$ cat src/rtl/weather_frame_transceiver.sv
// Hour-window-gated transceiver: buffers one multi-channel sensor sample and serialises it
// as a framed, checksummed, LSB-first bit stream (start, sync A5, data, checksum, stop).
module weather_frame_transceiver #(
  parameter int unsigned N_CH         = 3,
  parameter int unsigned DATA_W       = 6,
  parameter int unsigned WIN_START    = 8,
  parameter int unsigned WIN_END      = 20,
  parameter int unsigned CLKS_PER_BIT = 4
) (
  input  logic                   clk,
  input  logic                   rst,
  input  logic [4:0]             current_hour,
  input  logic                   sample_valid,
  input  logic [N_CH*DATA_W-1:0] sample_data,
  output logic                   sample_ready,
  output logic                   enable_transceiver,
  output logic                   tx_serial,
  output logic                   tx_busy,
  output logic                   frame_done,
  output logic [7:0]             drop_count,
  output logic [2:0]             signal
);

  localparam int unsigned DW      = N_CH * DATA_W;
  localparam int unsigned FRAME_W = DW + 18;
  localparam int unsigned CNT_W   = (CLKS_PER_BIT > 1) ? $clog2(CLKS_PER_BIT) : 1;

  typedef enum logic [2:0] {
    StIdle  = 3'd0,
    StStart = 3'd1,
    StSync  = 3'd2,
    StData  = 3'd3,
    StCsum  = 3'd4,
    StStop  = 3'd5
  } state_e;

  state_e             state_q, state_d;
  logic [CNT_W-1:0]   clk_cnt_q, clk_cnt_d;
  logic [7:0]         bit_cnt_q, bit_cnt_d;
  logic [FRAME_W-1:0] frame_q, frame_d;
  logic [DW-1:0]      buf_q, buf_d;
  logic               buf_full_q, buf_full_d;
  logic               tx_q, tx_d;
  logic               en_q;
  logic [7:0]         drop_q, drop_d;
  logic [7:0]         csum;
  logic [7:0]         phase_len;
  logic               bit_end, phase_end, accept;

  function automatic logic in_window(input logic [4:0] h);
    logic [4:0] s, e;
    s = 5'(WIN_START);
    e = 5'(WIN_END);
    if (h > 5'd23) return 1'b0;
    if (s < e) return (h >= s) && (h < e);
    if (s > e) return (h >= s) || (h < e);
    return 1'b0;
  endfunction

  // Checksum of zero-extended channels, wrapping at 8 bits.
  always_comb begin
    csum = 8'd0;
    for (int i = 0; i < int'(N_CH); i++) begin
      csum = csum + 8'(buf_q[i*DATA_W +: DATA_W]);
    end
  end

  always_comb begin
    case (state_q)
      StSync:  phase_len = 8'd8;
      StData:  phase_len = 8'(DW);
      StCsum:  phase_len = 8'd8;
      default: phase_len = 8'd1;
    endcase
  end

  assign bit_end   = (clk_cnt_q == CNT_W'(CLKS_PER_BIT - 1));
  assign phase_end = bit_end && (bit_cnt_q == phase_len - 8'd1);
  assign sample_ready = !buf_full_q && !rst;
  assign accept    = sample_valid && sample_ready;

  always_comb begin
    state_d    = state_q;
    clk_cnt_d  = clk_cnt_q;
    bit_cnt_d  = bit_cnt_q;
    frame_d    = frame_q;
    buf_d      = buf_q;
    buf_full_d = buf_full_q;
    drop_d     = drop_q;
    frame_done = 1'b0;

    if (accept) begin
      buf_d      = sample_data;
      buf_full_d = 1'b1;
    end

    if (state_q == StIdle) begin
      clk_cnt_d = '0;
      bit_cnt_d = 8'd0;
      if (buf_full_q) begin
        buf_full_d = 1'b0;
        if (en_q) begin
          frame_d = {1'b1, csum, buf_q, 8'hA5, 1'b0};
          state_d = StStart;
        end else if (drop_q != 8'hFF) begin
          drop_d = drop_q + 8'd1;
        end
      end
    end else begin
      clk_cnt_d = bit_end ? '0 : clk_cnt_q + CNT_W'(1);
      if (bit_end) begin
        frame_d   = frame_q >> 1;
        bit_cnt_d = phase_end ? 8'd0 : bit_cnt_q + 8'd1;
      end
      if (phase_end) begin
        unique case (state_q)
          StStart: state_d = StSync;
          StSync:  state_d = StData;
          StData:  state_d = StCsum;
          StCsum:  state_d = StStop;
          StStop: begin
            state_d    = StIdle;
            frame_done = 1'b1;
          end
          default: state_d = StIdle;
        endcase
      end
    end

    // Line register follows the next bit so the START bit appears the edge after loading.
    tx_d = (state_d == StIdle) ? 1'b1 : frame_d[0];
  end

  always_ff @(posedge clk) begin
    if (rst) begin
      state_q    <= StIdle;
      clk_cnt_q  <= '0;
      bit_cnt_q  <= 8'd0;
      frame_q    <= '0;
      buf_q      <= '0;
      buf_full_q <= 1'b0;
      tx_q       <= 1'b1;
      en_q       <= 1'b0;
      drop_q     <= 8'd0;
    end else begin
      state_q    <= state_d;
      clk_cnt_q  <= clk_cnt_d;
      bit_cnt_q  <= bit_cnt_d;
      frame_q    <= frame_d;
      buf_q      <= buf_d;
      buf_full_q <= buf_full_d;
      tx_q       <= tx_d;
      en_q       <= in_window(current_hour);
      drop_q     <= drop_d;
    end
  end

  assign enable_transceiver = en_q;
  assign tx_serial          = tx_q;
  assign tx_busy            = (state_q != StIdle);
  assign drop_count         = drop_q;
  assign signal             = state_q;

endmodule

$ cat config.mk
export PLATFORM = asap7
export DESIGN_NAME = weather_frame_transceiver
export DESIGN_NICKNAME = d
export VERILOG_FILES = /design/src/rtl/weather_frame_transceiver.sv
export SDC_FILE = /design/constraint.sdc
export NUM_CORES = 1
export LEC_CHECK = 0
export ABC_AREA = 1
export BUFFER_PORTS_ARGS = -buffer_cell BUFx2_ASAP7_75t_R
export CAP_MARGIN = 0
export CELL_PAD_IN_SITES_DETAIL_PLACEMENT = 1
export CELL_PAD_IN_SITES_GLOBAL_PLACEMENT = 1
export CORE_ASPECT_RATIO = 0.7
export CORE_MARGIN = 0.75
export CORE_UTILIZATION = 49
export CORNER = TC
export CTS_BUF_LIST = BUFx2_ASAP7_75t_R BUFx4_ASAP7_75t_R BUFx8_ASAP7_75t_R
export CTS_CLUSTER_DIAMETER = 20
export DETAILED_ROUTE_END_ITERATION = 6
export GPL_TIMING_DRIVEN = 1
export PLACE_DENSITY_LB_ADDON = 0.15
export RECOVER_POWER = 25
export SYNTH_ARGS = -nofsm -noshare
export SYNTH_HDL_FRONTEND = slang
export SYNTH_SLANG_ARGS = --single-unit
export TNS_END_PERCENT = 10
$ cat constraint.sdc
# times in ps, capacitances in fF
create_clock -name clk -period 400 [get_ports clk]
set_clock_uncertainty 10 [all_clocks]
set_input_delay 20 -clock clk [delete_from_list [all_inputs] [get_ports clk]]
set_output_delay 20 -clock clk [all_outputs]
set_load 0.5 [all_outputs]
# Yosys cells after proc, flatten, opt, wreduce, memory -nomap -nowiden
# Index checks and enable logic that the tools add are counted.
[classes] n_bitwise=1 mux=21 n_reduce_logical=16 n_eq_ne=10 addsub=6 magnitude_cmp=3
[ops] op="$mux 36" count=4
[ops] op="$add 8x1->8 const B" count=2
[ops] op="$mux 3" count=4
[ops] op="$pmux 3 s4" count=1
[ops] op="$mux 1" count=10
[ops] op="$pmux 5 s2" count=1
[ops] op="$add 7x6->8" count=1
[ops] op="$eq 8x8->1" count=1
[ops] op="$mux 8" count=1
[ops] op="$ne 8x8->1 const B" count=1
[ops] op="$sub 8x1->8 const B" count=1
[ops] op="$add 6x6->7" count=1
[ops] op="$eq 3x2->1 const B" count=2
[ops] op="$eq 3x3->1 const B" count=2
[ops] op="$logic_not 3->1" count=2
[ops] op="$reduce_or 2->1" count=3
[ops] op="$ge 5x4->1 const B" count=1
[ops] op="$gt 5x5->1 const B" count=1
[ops] op="$lt 5x5->1 const B" count=1
[ops] op="$logic_and 1x1->1" count=4
[ops] op="$ne 2x2->1 const B" count=2
[ops] op="$reduce_and 4->1" count=1
[ops] op="$eq 3x1->1 const B" count=1
[ops] op="$reduce_and 3->1" count=1
[ops] op="other kinds (7)" count=8
[totals] input_bits=26 word_cells=67 regBits=78

# Logic depth before layout (Yosys ltp)
# Gate-level depths: netlist (run 1).
[depth] ltp_word=10 depth_mapped=11 depth_no_buf=11

# Worst setup path after synthesis (run 1)
# OpenSTA, ideal clock, no wires.
[synth_path] path_kind="register -> register" from="register buf_q[8]" to="register frame_q[32]" arrival_time_ps=284.9 slack_ps=83.6 n_path_buf=0 path_stages_with_launch=10 path_cell_list="DFFHQNx1 -> FAx1 -> INVx1 -> FAx1 -> INVx1 -> OA211x2 -> NOR2x1 -> XOR2x2 -> NAND2x1 -> AOI21x1"
[synth_between] elab_chain_cells=5
[synth_lines] item="start: declaration" line_no="41" text="logic [DW-1:0] buf_q, buf_d;"
[synth_lines] item="start signal: assignment" line_no="150" text="buf_q <= buf_d;"
[synth_lines] item="$add 6x6->7" line_no="64" text="csum = csum + 8'(buf_q[i*DATA_W +: DATA_W]);"
[synth_lines] item="$add 7x6->8" line_no="64"
[synth_lines] item="$mux 36" line_no="102" text="if (en_q) begin"
[synth_lines] item="$mux 36" line_no="100" text="if (buf_full_q) begin"
[synth_lines] item="$mux 36" line_no="97" text="if (state_q == StIdle) begin"
[synth_lines] item="end signal: assignment" line_no="149" text="frame_q <= frame_d;"
[synth_lines] item="end: declaration" line_no="40" text="logic [FRAME_W-1:0] frame_q, frame_d;"
# No other way between the ends. The select of a mux whose other input is x is not followed.
# A chain may end at the register's enable or synchronous reset.

# Worst setup path after layout (run 1)
[layout_path] from="register state_q[0] (netlist: signal[0])" to="output port frame_done"
[layout_between] elab_chain_cells=8 word_cells_on_any_way=13 classes_between="add/sub (1); eq/ne (5); mux (4); reduce/logical (3)"
[layout_lines] item="start: declaration" line_no="37" text="state_e state_q, state_d;"
[layout_lines] item="start signal: assignment" line_no="136" text="state_q <= StIdle;"
[layout_lines] item="start signal: assignment" line_no="146" text="state_q <= state_d;"
[layout_lines] item="$eq 3x3->1 or $eq 3x2->1 (tied branches)" line_no="69" text="case (state_q)"
[layout_lines] item="$reduce_or 2->1 (no source line)"
[layout_lines] item="$pmux 5 s2" line_no="69"
[layout_lines] item="$sub 8x1->8" line_no="78" text="assign phase_end = bit_end && (bit_cnt_q == phase_len - 8'd1);"
[layout_lines] item="$eq 8x8->1" line_no="78"
[layout_lines] item="$logic_and 1x1->1" line_no="78"
[layout_lines] item="$mux 1" line_no="115" text="if (phase_end) begin"
[layout_lines] item="$mux 1 *" line_no="97"
[layout_lines] item="end: declaration" line_no="19" text="output logic frame_done,"
# Mark *: on every way between the ends. The rest lies on a longest branch, timed or not.

==> results of run 1 <==
synthesized netlist by cell type:
library cell / instances
AOI22x1: 1
OA21x2: 26
INVx8: 1
XOR2x2: 7
INVx4: 2
OA211x2: 21
AO21x1: 28
DFFHQNx1: 78
AND4x1: 3
NAND2x1: 29
OR2x2: 1
OA22x2: 8
NOR2x1: 33
AND3x2: 1
AOI21x1: 18
OAI22x1: 1
OAI21x1: 13
INVx5: 1
FAx1: 7
AND2x2: 32
NAND2x2: 4
NOR3x1: 5
AO21x2: 1
NAND3x1: 3
BUFx6f: 2
AOI221x1: 4
INVx2: 6
AO32x1: 22
AND3x1: 10
OR3x1: 3
BUFx4f: 3
INVx1: 79
BUFx3: 2
NOR2x2: 6
XNOR2x2: 1
BUFx2: 19
per-layer routing:
metal	share of wire, %	global-route usage (%)	vias to the layer above
M7	0	0	-
M3	48	20.9	216
M2	43	24.7	2436
M1	-	-	1754
M6	0	0	0
M5	2.6	2.43	0
M4	6.3	2.61	44
flip-flops by register name, indices dropped and copies added, names as in the netlist:
signal	cells
drop_count	8
frame_q	36
enable_transceiver	1
tx_serial	1
clk_cnt_q	2
buf_full_q	1
bit_cnt_q	8
signal	3
buf_q	18
worst max path at each step:
stage          cells past startpoint          end  slack, ps      start
4_1_cts                            8   frame_done         42  signal[1]
2_1_floorplan                      9  frame_q[32]         84   buf_q[8]
3_5_place_dp                       9  frame_q[32]         60   buf_q[1]
5_1_grt                            8   frame_done         34  signal[0]
3_3_place_gp                       9  frame_q[32]         62   buf_q[7]
6_report                           8   frame_done         48  signal[0]
layout make-up:
class / count / share of cell area [%]
inverter: 89 / 5.98
clock inverter: 3 / 0.313
tap: 68 / 2.84
multi-input combinational: 288 / 44.9
clock buffer: 12 / 2.07
sequential: 78 / 32.6
timing repair buffer: 106 / 11.3
repair_timing:
| item | 4_1_cts | 5_1_grt |
|---|---|---|
| endpoints found under the hold margin | 19 | 2 |
| setup buffers | 0 | 0 |
| hold buffers | 55 | 2 |
critical path, delay by kind of cell, from the launching register on:
family / cells / cell delay [ps]
AO/OA/AOI/OAI: 1 / 18
buffers and inverters: 2 / 53
flip-flops: 1 / 65
AND/OR/NAND/NOR: 5 / 120
logic make-up (layout without fill, tap and decap cells):
kind of cell               count (synthesis)  after routing  synth area share [%]
and+or+nand+nor                          130            130                  20.8
xor gates and xnor gates                   8              8                  2.12
buffers and inverters                    115            210                  10.6
AOI/OAI and AO/OA                        143            143                  26.6
DFF                                       78             78                  37.5
adders and majority gates                  7              7                  2.36
per-stage QoR:
step	setup WS, ps	hold WS [ps]	area, um2	utilization (%)	cells
3_3_place_gp	62.4	34.8	64.1	52.6	572
6_report	48.5	3.35	69.8	57.2	644
3_5_place_dp	60.1	35.2	64.1	52.6	572
5_1_grt	34.1	0.409	69.8	57.2	644
4_1_cts	42.0	0.467	69.8	57.2	642
2_1_floorplan	83.6	18.2	60.6	-	481
power by group through the flow:
stage | logic (mW) | clock network [mW] | registers [mW]
2_1_floorplan | 0.0514 | 0 | 0.253
3_3_place_gp | 0.0611 | 0 | 0.254
3_5_place_dp | 0.0619 | 0 | 0.254
4_1_cts | 0.0714 | 0.150 | 0.244
5_1_grt | 0.0761 | 0.157 | 0.245
6_report | 0.0720 | 0.149 | 0.244
placed cells by master, fill, tap and decap left out, types with 2 or more instances in the layout:
cell type / n
OA211x2: 21
AND4x1: 3
INVx4: 2
NAND3x1: 3
AOI21x1: 18
NOR2x2: 5
BUFx4: 9
NOR2x1: 34
INVx1: 81
FAx1: 7
AOI221x1: 4
AND2x2: 32
AO21x1: 28
NAND2x2: 4
BUFx8: 3
OR3x1: 3
NOR3x1: 5
BUFx3: 9
OA21x2: 26
NAND2x1: 29
OA22x2: 8
XOR2x2: 7
BUFx2: 97
DFFHQNx1: 78
OAI21x1: 13
AND3x1: 10
AO32x1: 22
INVx2: 6
==> summary.md, run 1 <==
| Metric | Value |
|---|---|
| Routed M2 length | `543 um` |
| Max-Cap Viols | `0` |
| Worst R2R Start | `buf_q[7]` |
| Setup TNS | `0 ps` |
| Slew Viols, Final | `0` |
| Layout fillers | `around 890` |
| DR iter-0 viols | `85` |
| M3 wire length | `602 um` |
| Final ANT Viol Nets | `0` |
| Combinational share of power | `15.5%` |
| Remaining global-route overflow | `0` |
| Switching pwr | `0.126 mW` |
| Clk network pwr share | `32.1%` |
| Leak | `66.2 nW` |
| Slowest stage delay, CP | `65 ps` |
| Antenna diode count | `0` |
| Share of layout cells above drive strength 1 | `41.0%` |
| Maximum vdd drop | `between 0.002 and 0.0025 V` |
| Seq/Total Area, Yosys | `37.5%` |
| Post-Route WL | `1260 um` |
| Max Fclk | `2.84 GHz` |
| CTS resizes | `0` |
| Post-DR vias/cell | `6.91` |
| H-tree depth | `3` |
| Vias in the first global route | `roughly 4400` |
| P&R area growth vs syn | `15.2%` |
| CP max-delay cell | `DFFHQNx1` |
| Dominant cells by area after synthesis | `DFFHQNx1, INVx1, NOR2x1` |
| Rel. slew slack | `50.6%` |
| Multi-input logic area | `31.4 um2` |
| Final Wtd Congestion | `0.550` |
| Yosys Warn Count | `1` |
| Top Ports | `42` |
| Nets@finish | `605` |
| Clock Latency Late Sink | `64 ps` |
| Status | `complete, no violations` |
| Largest net degree at the start of global routing | `46` |
| Die area | `160 um2` |
| Power Internal | `0.340 mW` |
| IO buf count | `39` |
| Overall Global Routing Usage | `10.4%` |
| Total power | `roughly 0.47 mW` |
| First-pass GRT wire length | `2090 um` |
| Worst min-delay path endpoint | `buf_q[1]` |
| CP Max Fanout | `6` |
| Setup Crit Path Kind | `reg2out` |
| Hold_sp | `sample_data[1]` |
| Final setup vio count | `0` |
| Via count | `4450` |
| Final Cycle Share | `87.9%` |
| Netlist Area Pre-Place | `60.6 um2` |
| Worst reg-to-reg path cell count | `9` |
| Die Span Y | `about 11 um` |
| CP startpoint kind | `register` |
| Hold Crit Class | `in2reg` |
| Final hold violation count | `0` |
| Worst-Margin Slew | `158 ps` |
| Switching Fraction | `between 20% and 30%` |
| Cell Rows | `34` |
| Critical Path AT | `between 300 and 400 ps` |
| Die X | `14.8 um` |
| Routed wl M4 | `79 um` |
| Syn_nets | `514` |
| Period minus WS final | `352 ps` |
| Total iterations of the first detailed-routing run | `4` |
| Sinks on Clock Net | `78` |
| Top cell by count, worst path | `NAND2x1` |
| Avg Cell Area, Syn | `0.126 um2` |
| Sequential share of power | `between 50% and 60%` |
| DRC viols | `0` |
| Synth cell types | `36` |
| Post-DP HPWL | `847 um` |
| Unrepaired setup endpoints after global routing | `false` |
| Crit-path cells | `BUFx3 > NAND2x1 > NOR2x1 > OAI21x1 > NAND2x1 > NOR3x1 > AND4x1 > BUFx2` |
| Reg2reg end | `frame_q[32]` |
| Top-area cell type share of the netlist area | `37.5%` |
| Most area-hungry cell type in the Yosys netlist | `DFFHQNx1` |
| Hold depth | `4` |
| Starting Density | `just under 50%` |
| Clk slew on worst S/H paths | `24 ps` |
| Core area | `122 um2` |
| Worst reg2reg setup slack | `between 50 and 60 ps` |
| Clock Path Buffers | `2` |
| CP endpoint kind | `output port` |
| FF/Latch Area | `22.7 um2` |
| Wire per inst | `around 2.0 um` |
| CTS tree | `built` |
| Worst path required time | `370 ps` |
| Clk root buf | `BUFx4` |
| Mapped Cells | `481` |
| Num CTS Buffers | `9` |
| Pwr per Cell Area | `6670 nW/um2` |
| Number of synthesized register bits | `78` |
Power figures use the tool's default switching activity.
==> run 2, diff against run 1 <==
Settings changed: CORE_UTILIZATION 49 to 30.
==> summary.md, run 2 (synthesis results as in run 1) <==
| Metric | Value |
|---|---|
| Num CTS Buffers | `9 (unchanged)` |
| Core area | `197 um2 (+61%)` |
| Pwr per Cell Area | `6590 nW/um2 (-1.3%)` |
| Overall Global Routing Usage | `6.87% (-3.6 points)` |
| CP startpoint kind | `register` |
| CP max-delay cell | `DFFHQNx1` |
| Multi-input logic area | `31.4 um2 (unchanged)` |
| CP Max Fanout | `6 (unchanged)` |
| Commonest non-fill, non-tap cells in the layout | `BUFx2, INVx1, DFFHQNx1` |
| Postcts setup bufs | `0 (unchanged)` |
| Clock Latency Late Sink | `66 ps (+2 ps)` |
| Maximum vdd drop | `0.00204 V (-4.1%)` |
| Hold depth | `5 (+1)` |
| Nets@finish | `613 (+1.3%)` |
| Power Internal | `0.329 mW (-3.0%)` |
| Combinational share of power | `15.7% (+0.2 points)` |
| Worst min-delay path endpoint | `signal[2]` |
| DRC viols | `0 (unchanged)` |
| Setup Crit Path Kind | `reg2out` |
| Hold_sp | `rst` |
| GR Util M4 | `2.30% (-0.31 points)` |
| Vias in the first global route | `4444 (+0.18%)` |
| Cell Rows | `43 (+26%)` |
| Reg2reg end | `frame_q[16]` |
| H-tree depth | `3 (unchanged)` |
| Final Worst Setup Slack | `41.8 ps (-6.63 ps)` |
| CTS resizes | `0 (unchanged)` |
| Switching pwr | `0.137 mW (+9.0%)` |
| Wire per inst | `1.97 um (+0.77%)` |
| Layout fillers | `1205 (+35%)` |
| Largest net degree at the start of global routing | `46 (unchanged)` |
| Final ANT Viol Nets | `0 (unchanged)` |
| CP endpoint kind | `output port` |
| Hold Crit Class | `in2reg` |
| Rel. slew slack | `50.7% (+0.13 points)` |
| GR Util M2 | `16.9% (-7.8 points)` |
| Worst R2R Start | `signal[1]` |
| Slowest stage delay, CP | `67 ps (about the same)` |
| Die X | `18.5 um (+25%)` |
| Remaining global-route overflow | `0 (unchanged)` |
| Grt M3 use | `12.8% (-8.1 points)` |
| Sinks on Clock Net | `78 (unchanged)` |
| Total power | `0.467 mW (+0.26%)` |
| Commonest non-fill, non-tap cell in the layout | `BUFx2` |
| Clk root buf | `BUFx4` |
| Period minus WS final | `358 ps (+6.63 ps)` |
| Setup TNS | `0 ps (unchanged)` |
| Worst reg-to-reg path cell count | `9 (unchanged)` |
| Worst-Margin Slew | `158 ps (-0.401 ps)` |
| Post-DR vias/cell | `6.55 (-5.3%)` |
| Clk slew on worst S/H paths | `27 ps (+3 ps)` |
| Final Wtd Congestion | `0.522 (-5.0%)` |
| Final hold violation count | `0 (unchanged)` |
| Antenna diode count | `0 (unchanged)` |
| First-pass GRT wire length | `2140 um (+2.5%)` |
| Slew Viols, Final | `0 (unchanged)` |
| Crit-path cells | `BUFx3 > NAND2x1 > NOR2x1 > OAI21x1 > NAND2x1 > NOR3x1 > AND4x1 > BUFx2` |
| FF/Latch Area | `22.7 um2 (unchanged)` |
| Max reg flops | `36 (unchanged)` |
| Max-Cap Viols | `0 (unchanged)` |
| Final setup vio count | `0 (unchanged)` |
| Unrepaired setup endpoints after global routing | `false` |
| Post-DP HPWL | `923 um (+9.0%)` |
| Via count | `4392 (-1.3%)` |
| DR iter-0 viols | `106 (+25%)` |
| Share of layout cells above drive strength 1 | `41.9% (+0.91 points)` |
| CTS tree | `built` |
| Leak | `67.0 nW (+1.3%)` |
| Worst path required time | `370 ps (about the same)` |
| Die Span Y | `13.4 um (+24%)` |
| Starting Density | `30.8% (-19 points)` |
| Top cell by count, worst path | `NAND2x1` |
| Critical Path AT | `328 ps (+7 ps)` |
| Status | `complete, no violations` |
| Busiest grt layer | `M2` |
| Switching Fraction | `29.4% (+2.4 points)` |
| Largest registers | `frame_q x36, buf_q x18` |
| Clock Path Buffers | `2 (unchanged)` |
| Die area | `248 um2 (+55%)` |
| Sequential share of power | `52.3% (-0.2 points)` |
| Top reg by flops | `frame_q` |
| Total iterations of the first detailed-routing run | `4 (unchanged)` |
| Final Cycle Share | `89.5% (+1.7 points)` |
| IO buf count | `39 (unchanged)` |
| Dpl ws | `58.0 ps (-2.10 ps)` |
| Worst reg2reg setup slack | `53 ps (-2 ps)` |
| P&R area growth vs syn | `17.0%` |
| Post-Route WL | `1320 um (+5.0%)` |
| Top Ports | `42 (unchanged)` |
| Cts hold-fix bufs | `63 (+15%)` |
| Clk network pwr share | `32.0% (about the same)` |
| Final Util | `36.0% (-21 points)` |
| Max Fclk | `2.79 GHz (-1.9%)` |
==> run 2: worst max-delay path by stage <==
| stage | start | to | slack [ps] | cells after the start |
|---|---|---|---|---|
| 6_report | signal[0] | frame_done | 42 | 8 |
| 5_1_grt | clk_cnt_q[0] | frame_done | 22 | 8 |
| 4_1_cts | signal[1] | frame_done | 36 | 8 |
| 3_5_place_dp | buf_q[7] | frame_q[32] | 58 | 9 |
| 3_3_place_gp | buf_q[7] | frame_q[32] | 61 | 9 |
| 2_1_floorplan | buf_q[8] | frame_q[32] | 84 | 9 |
==> run 2: worst max-delay path: cells and delay by family (launching register included) <==
kind | cells | cell delay [ps]
AND/OR/NAND/NOR | 5 | 122
flip-flops | 1 | 67
buffers and inverters | 2 | 53
AO/OA/AOI/OAI | 1 | 18
==> run 2: power groups by stage <==
| stage | Combinational, mW | Clock [mW] | Sequential (mW) |
|---|---|---|---|
| global placement | 0.0635 | 0 | 0.254 |
| global route | 0.0782 | 0.160 | 0.244 |
| detailed placement | 0.0636 | 0 | 0.254 |
| floorplan | 0.0514 | 0 | 0.253 |
| CTS | 0.0744 | 0.153 | 0.244 |
| finish | 0.0735 | 0.149 | 0.244 |
==> run 2: metal layers <==
| metal | vias up | wire length [um] |
|---|---|---|
| M1 | 1769 | - |
| M2 | 2430 | 622 |
| M3 | 145 | 603 |
| M4 | 48 | 64 |
| M5 | 0 | 33 |
| M6 | 0 | 0 |
| M7 | - | 0 |
==> run 2: cell type report <==
type | count | area share (%)
clock inverter | 6 | 0.781
multi-input combinational | 288 | 44.2
tap | 86 | 3.54
clock buffer | 10 | 1.54
inverter | 89 | 5.88
timing repair buffer | 114 | 11.9
sequential | 78 | 32.1
==> run 2: stage by stage <==
step	area, um2	instances	hold WS [ps]
6_report	70.9	671	11.3
5_1_grt	70.9	671	8.38
4_1_cts	71.0	671	8.47
3_5_place_dp	64.8	592	35.3
3_3_place_gp	64.8	592	34.9
2_1_floorplan	60.6	481	18.2
==> run 3, diff against run 2 <==
Settings changed: CELL_PAD_IN_SITES_GLOBAL_PLACEMENT 1 to 2, HOLD_SLACK_MARGIN set to 5.0, PLACE_DENSITY_LB_ADDON 0.15 to 0.1.
==> summary.md, run 3 (synthesis results as in run 1) <==
| Metric | Value |
|---|---|
| Setup TNS | `0 ps (unchanged)` |
| Starting Density | `30.8% (unchanged)` |
| Postcts setup bufs | `0 (unchanged)` |
| Period minus WS final | `361 ps (+2.67 ps)` |
| Nets@finish | `610 (-0.49%)` |
| Combinational share of power | `15.8% (about the same)` |
| Slew Viols, Final | `0 (unchanged)` |
| Pwr per Cell Area | `6570 nW/um2 (-0.23%)` |
| Post-DP HPWL | `926 um (+0.28%)` |
| Maximum vdd drop | `0.00164 V (-20%)` |
| Unrepaired setup endpoints after global routing | `false` |
| Rel. slew slack | `48.8% (-1.9 points)` |
| Final setup vio count | `0 (unchanged)` |
| P&R area growth vs syn | `16.6%` |
| Dpl ws | `52.8 ps (-5.20 ps)` |
| Crit-path cells | `NOR2x1 > BUFx3 > OAI21x1 > NOR2x1 > NAND2x1 > NOR3x1 > AND4x1 > BUFx2` |
| Max reg flops | `36 (unchanged)` |
| Post-DR vias/cell | `6.55 (about the same)` |
| Switching Fraction | `30.4% (+0.93 points)` |
| Final Worst Setup Slack | `39.2 ps (-2.67 ps)` |
| Critical Path AT | `331 ps (+3 ps)` |
| Slowest stage delay, CP | `62 ps (-5 ps)` |
| CP max-delay cell | `DFFHQNx1` |
| Layout fillers | `1187 (-1.5%)` |
| Total iterations of the first detailed-routing run | `4 (unchanged)` |
| Wire per inst | `1.98 um (+0.30%)` |
| Top cell by count, worst path | `NOR2x1` |
| Final Wtd Congestion | `0.514 (-1.6%)` |
| Max-Cap Viols | `0 (unchanged)` |
| Via count | `4374 (-0.41%)` |
| IO buf count | `39 (unchanged)` |
| Die area | `248 um2 (unchanged)` |
| Final hold violation count | `0 (unchanged)` |
| Multi-input logic area | `31.4 um2 (unchanged)` |
| Antenna diode count | `0 (unchanged)` |
| Leak | `66.7 nW (-0.45%)` |
| Overall Global Routing Usage | `6.88% (+0.013 points)` |
| Power Internal | `0.323 mW (-1.9%)` |
| Clk root buf | `BUFx4` |
| Commonest non-fill, non-tap cell in the layout | `BUFx2` |
| Hold Crit Class | `in2reg` |
| Cell Rows | `43 (unchanged)` |
| DR iter-0 viols | `92 (-13%)` |
| Top Ports | `42 (unchanged)` |
| Status | `complete, no violations` |
| Switching pwr | `0.141 mW (+2.6%)` |
| Core area | `197 um2 (unchanged)` |
| Sinks on Clock Net | `78 (unchanged)` |
| Clock Path Buffers | `2 (unchanged)` |
| First-pass GRT wire length | `2160 um (+0.56%)` |
| Worst Path Buf+Inv | `2 (unchanged)` |
| Remaining global-route overflow | `0 (unchanged)` |
| Post-Route WL | `1320 um (-0.15%)` |
| Worst path required time | `370 ps (about the same)` |
| Final Cycle Share | `90.2% (+0.67 points)` |
| Commonest non-fill, non-tap cells in the layout | `BUFx2, INVx1, DFFHQNx1` |
| Setup Crit Path Kind | `reg2out` |
| DRC viols | `0 (unchanged)` |
| H-tree depth | `3 (unchanged)` |
| Vias in the first global route | `4477 (+0.74%)` |
| CP endpoint kind | `output port` |
| Clk network pwr share | `31.6% (-0.4 points)` |
| Share of layout cells above drive strength 1 | `41.6% (-0.30 points)` |
| CP startpoint kind | `register` |
| Final ANT Viol Nets | `0 (unchanged)` |
| Top reg by flops | `frame_q` |
| Worst-Margin Slew | `164 ps (+5.92 ps)` |
| Sequential share of power | `52.6% (+0.3 points)` |
| FF/Latch Area | `22.7 um2 (unchanged)` |
| Max Fclk | `2.77 GHz (-0.74%)` |
| Die X | `18.5 um (unchanged)` |
| Num CTS Buffers | `9 (unchanged)` |
| Clk slew on worst S/H paths | `28 ps (about the same)` |
| Clock Latency Late Sink | `66 ps (about the same)` |
| CP top delay family | `simple AND/OR/NAND/NOR gates` |
| Largest net degree at the start of global routing | `46 (unchanged)` |
| CP Max Fanout | `16 (+10)` |
| Largest registers | `frame_q x36, buf_q x18` |
| Die Span Y | `13.4 um (unchanged)` |
| CTS tree | `built` |
[run 3: worst min-delay path, delay by kind of cell]
kind,cells,cell delay (ps)
AOI/OAI and AO/OA,1,19
buffers and inverters,4,66
[run 3: per-layer routing]
layer,global-route usage [%],part of all wire (%),routed length (um),vias to the layer above
M7,0,0,0,-
M6,0,0,0,0
M5,1.66,2.4,32,0
M4,2.07,4.2,55,48
M3,13.2,46,603,129
M2,16.5,48,630,2434
M1,-,-,-,1763
[run 3: cell type report]
cell class / count / share of cell area [%]
tap: 86 / 3.55
clock inverter: 7 / 0.991
inverter: 89 / 5.90
multi-input combinational: 288 / 44.4
timing repair buffer: 111 / 11.7
sequential: 78 / 32.2
clock buffer: 9 / 1.30
[run 3: path summary, 6_finish.rpt]
check / endpoint / slack (ps) / cells after the start / startpoint
worst max register to register: frame_q[32] / 50 / 9 / buf_q[7]
worst min-delay path: buf_q[11] / 12 / 5 / sample_data[11]
worst min register to register: drop_count[4] / 42 / 1 / drop_count[4]
worst max-delay path: frame_done / 39 / 8 / clk_cnt_q[0]
[run 3: power groups by stage]
stage | Sequential, mW | Clock, mW | Combinational, mW
2_1_floorplan | 0.253 | 0 | 0.0514
3_3_place_gp | 0.254 | 0 | 0.0635
4_1_cts | 0.244 | 0.151 | 0.0741
6_report | 0.244 | 0.147 | 0.0734
3_5_place_dp | 0.254 | 0 | 0.0637
5_1_grt | 0.244 | 0.158 | 0.0780
[run 3: through the flow]
step	instance area, um2	total power, mW	hold WS, ps	utilization [%]	std cells
6_report	70.7	0.464	12.3	35.9	668
5_1_grt	70.7	0.480	8.33	35.9	668
4_1_cts	70.8	0.469	8.33	36.0	668
3_5_place_dp	64.8	0.318	35.3	32.9	592
3_3_place_gp	64.8	0.318	34.9	32.9	592
2_1_floorplan	60.6	0.305	18.2	-	481
[run 3: what timing repair did]
| item | CTS | global route |
|---|---|---|
| hold endpoints to repair | 29 | 0 |
| gates resized for setup | 0 | 0 |
| hold buffers | 60 | 0 |
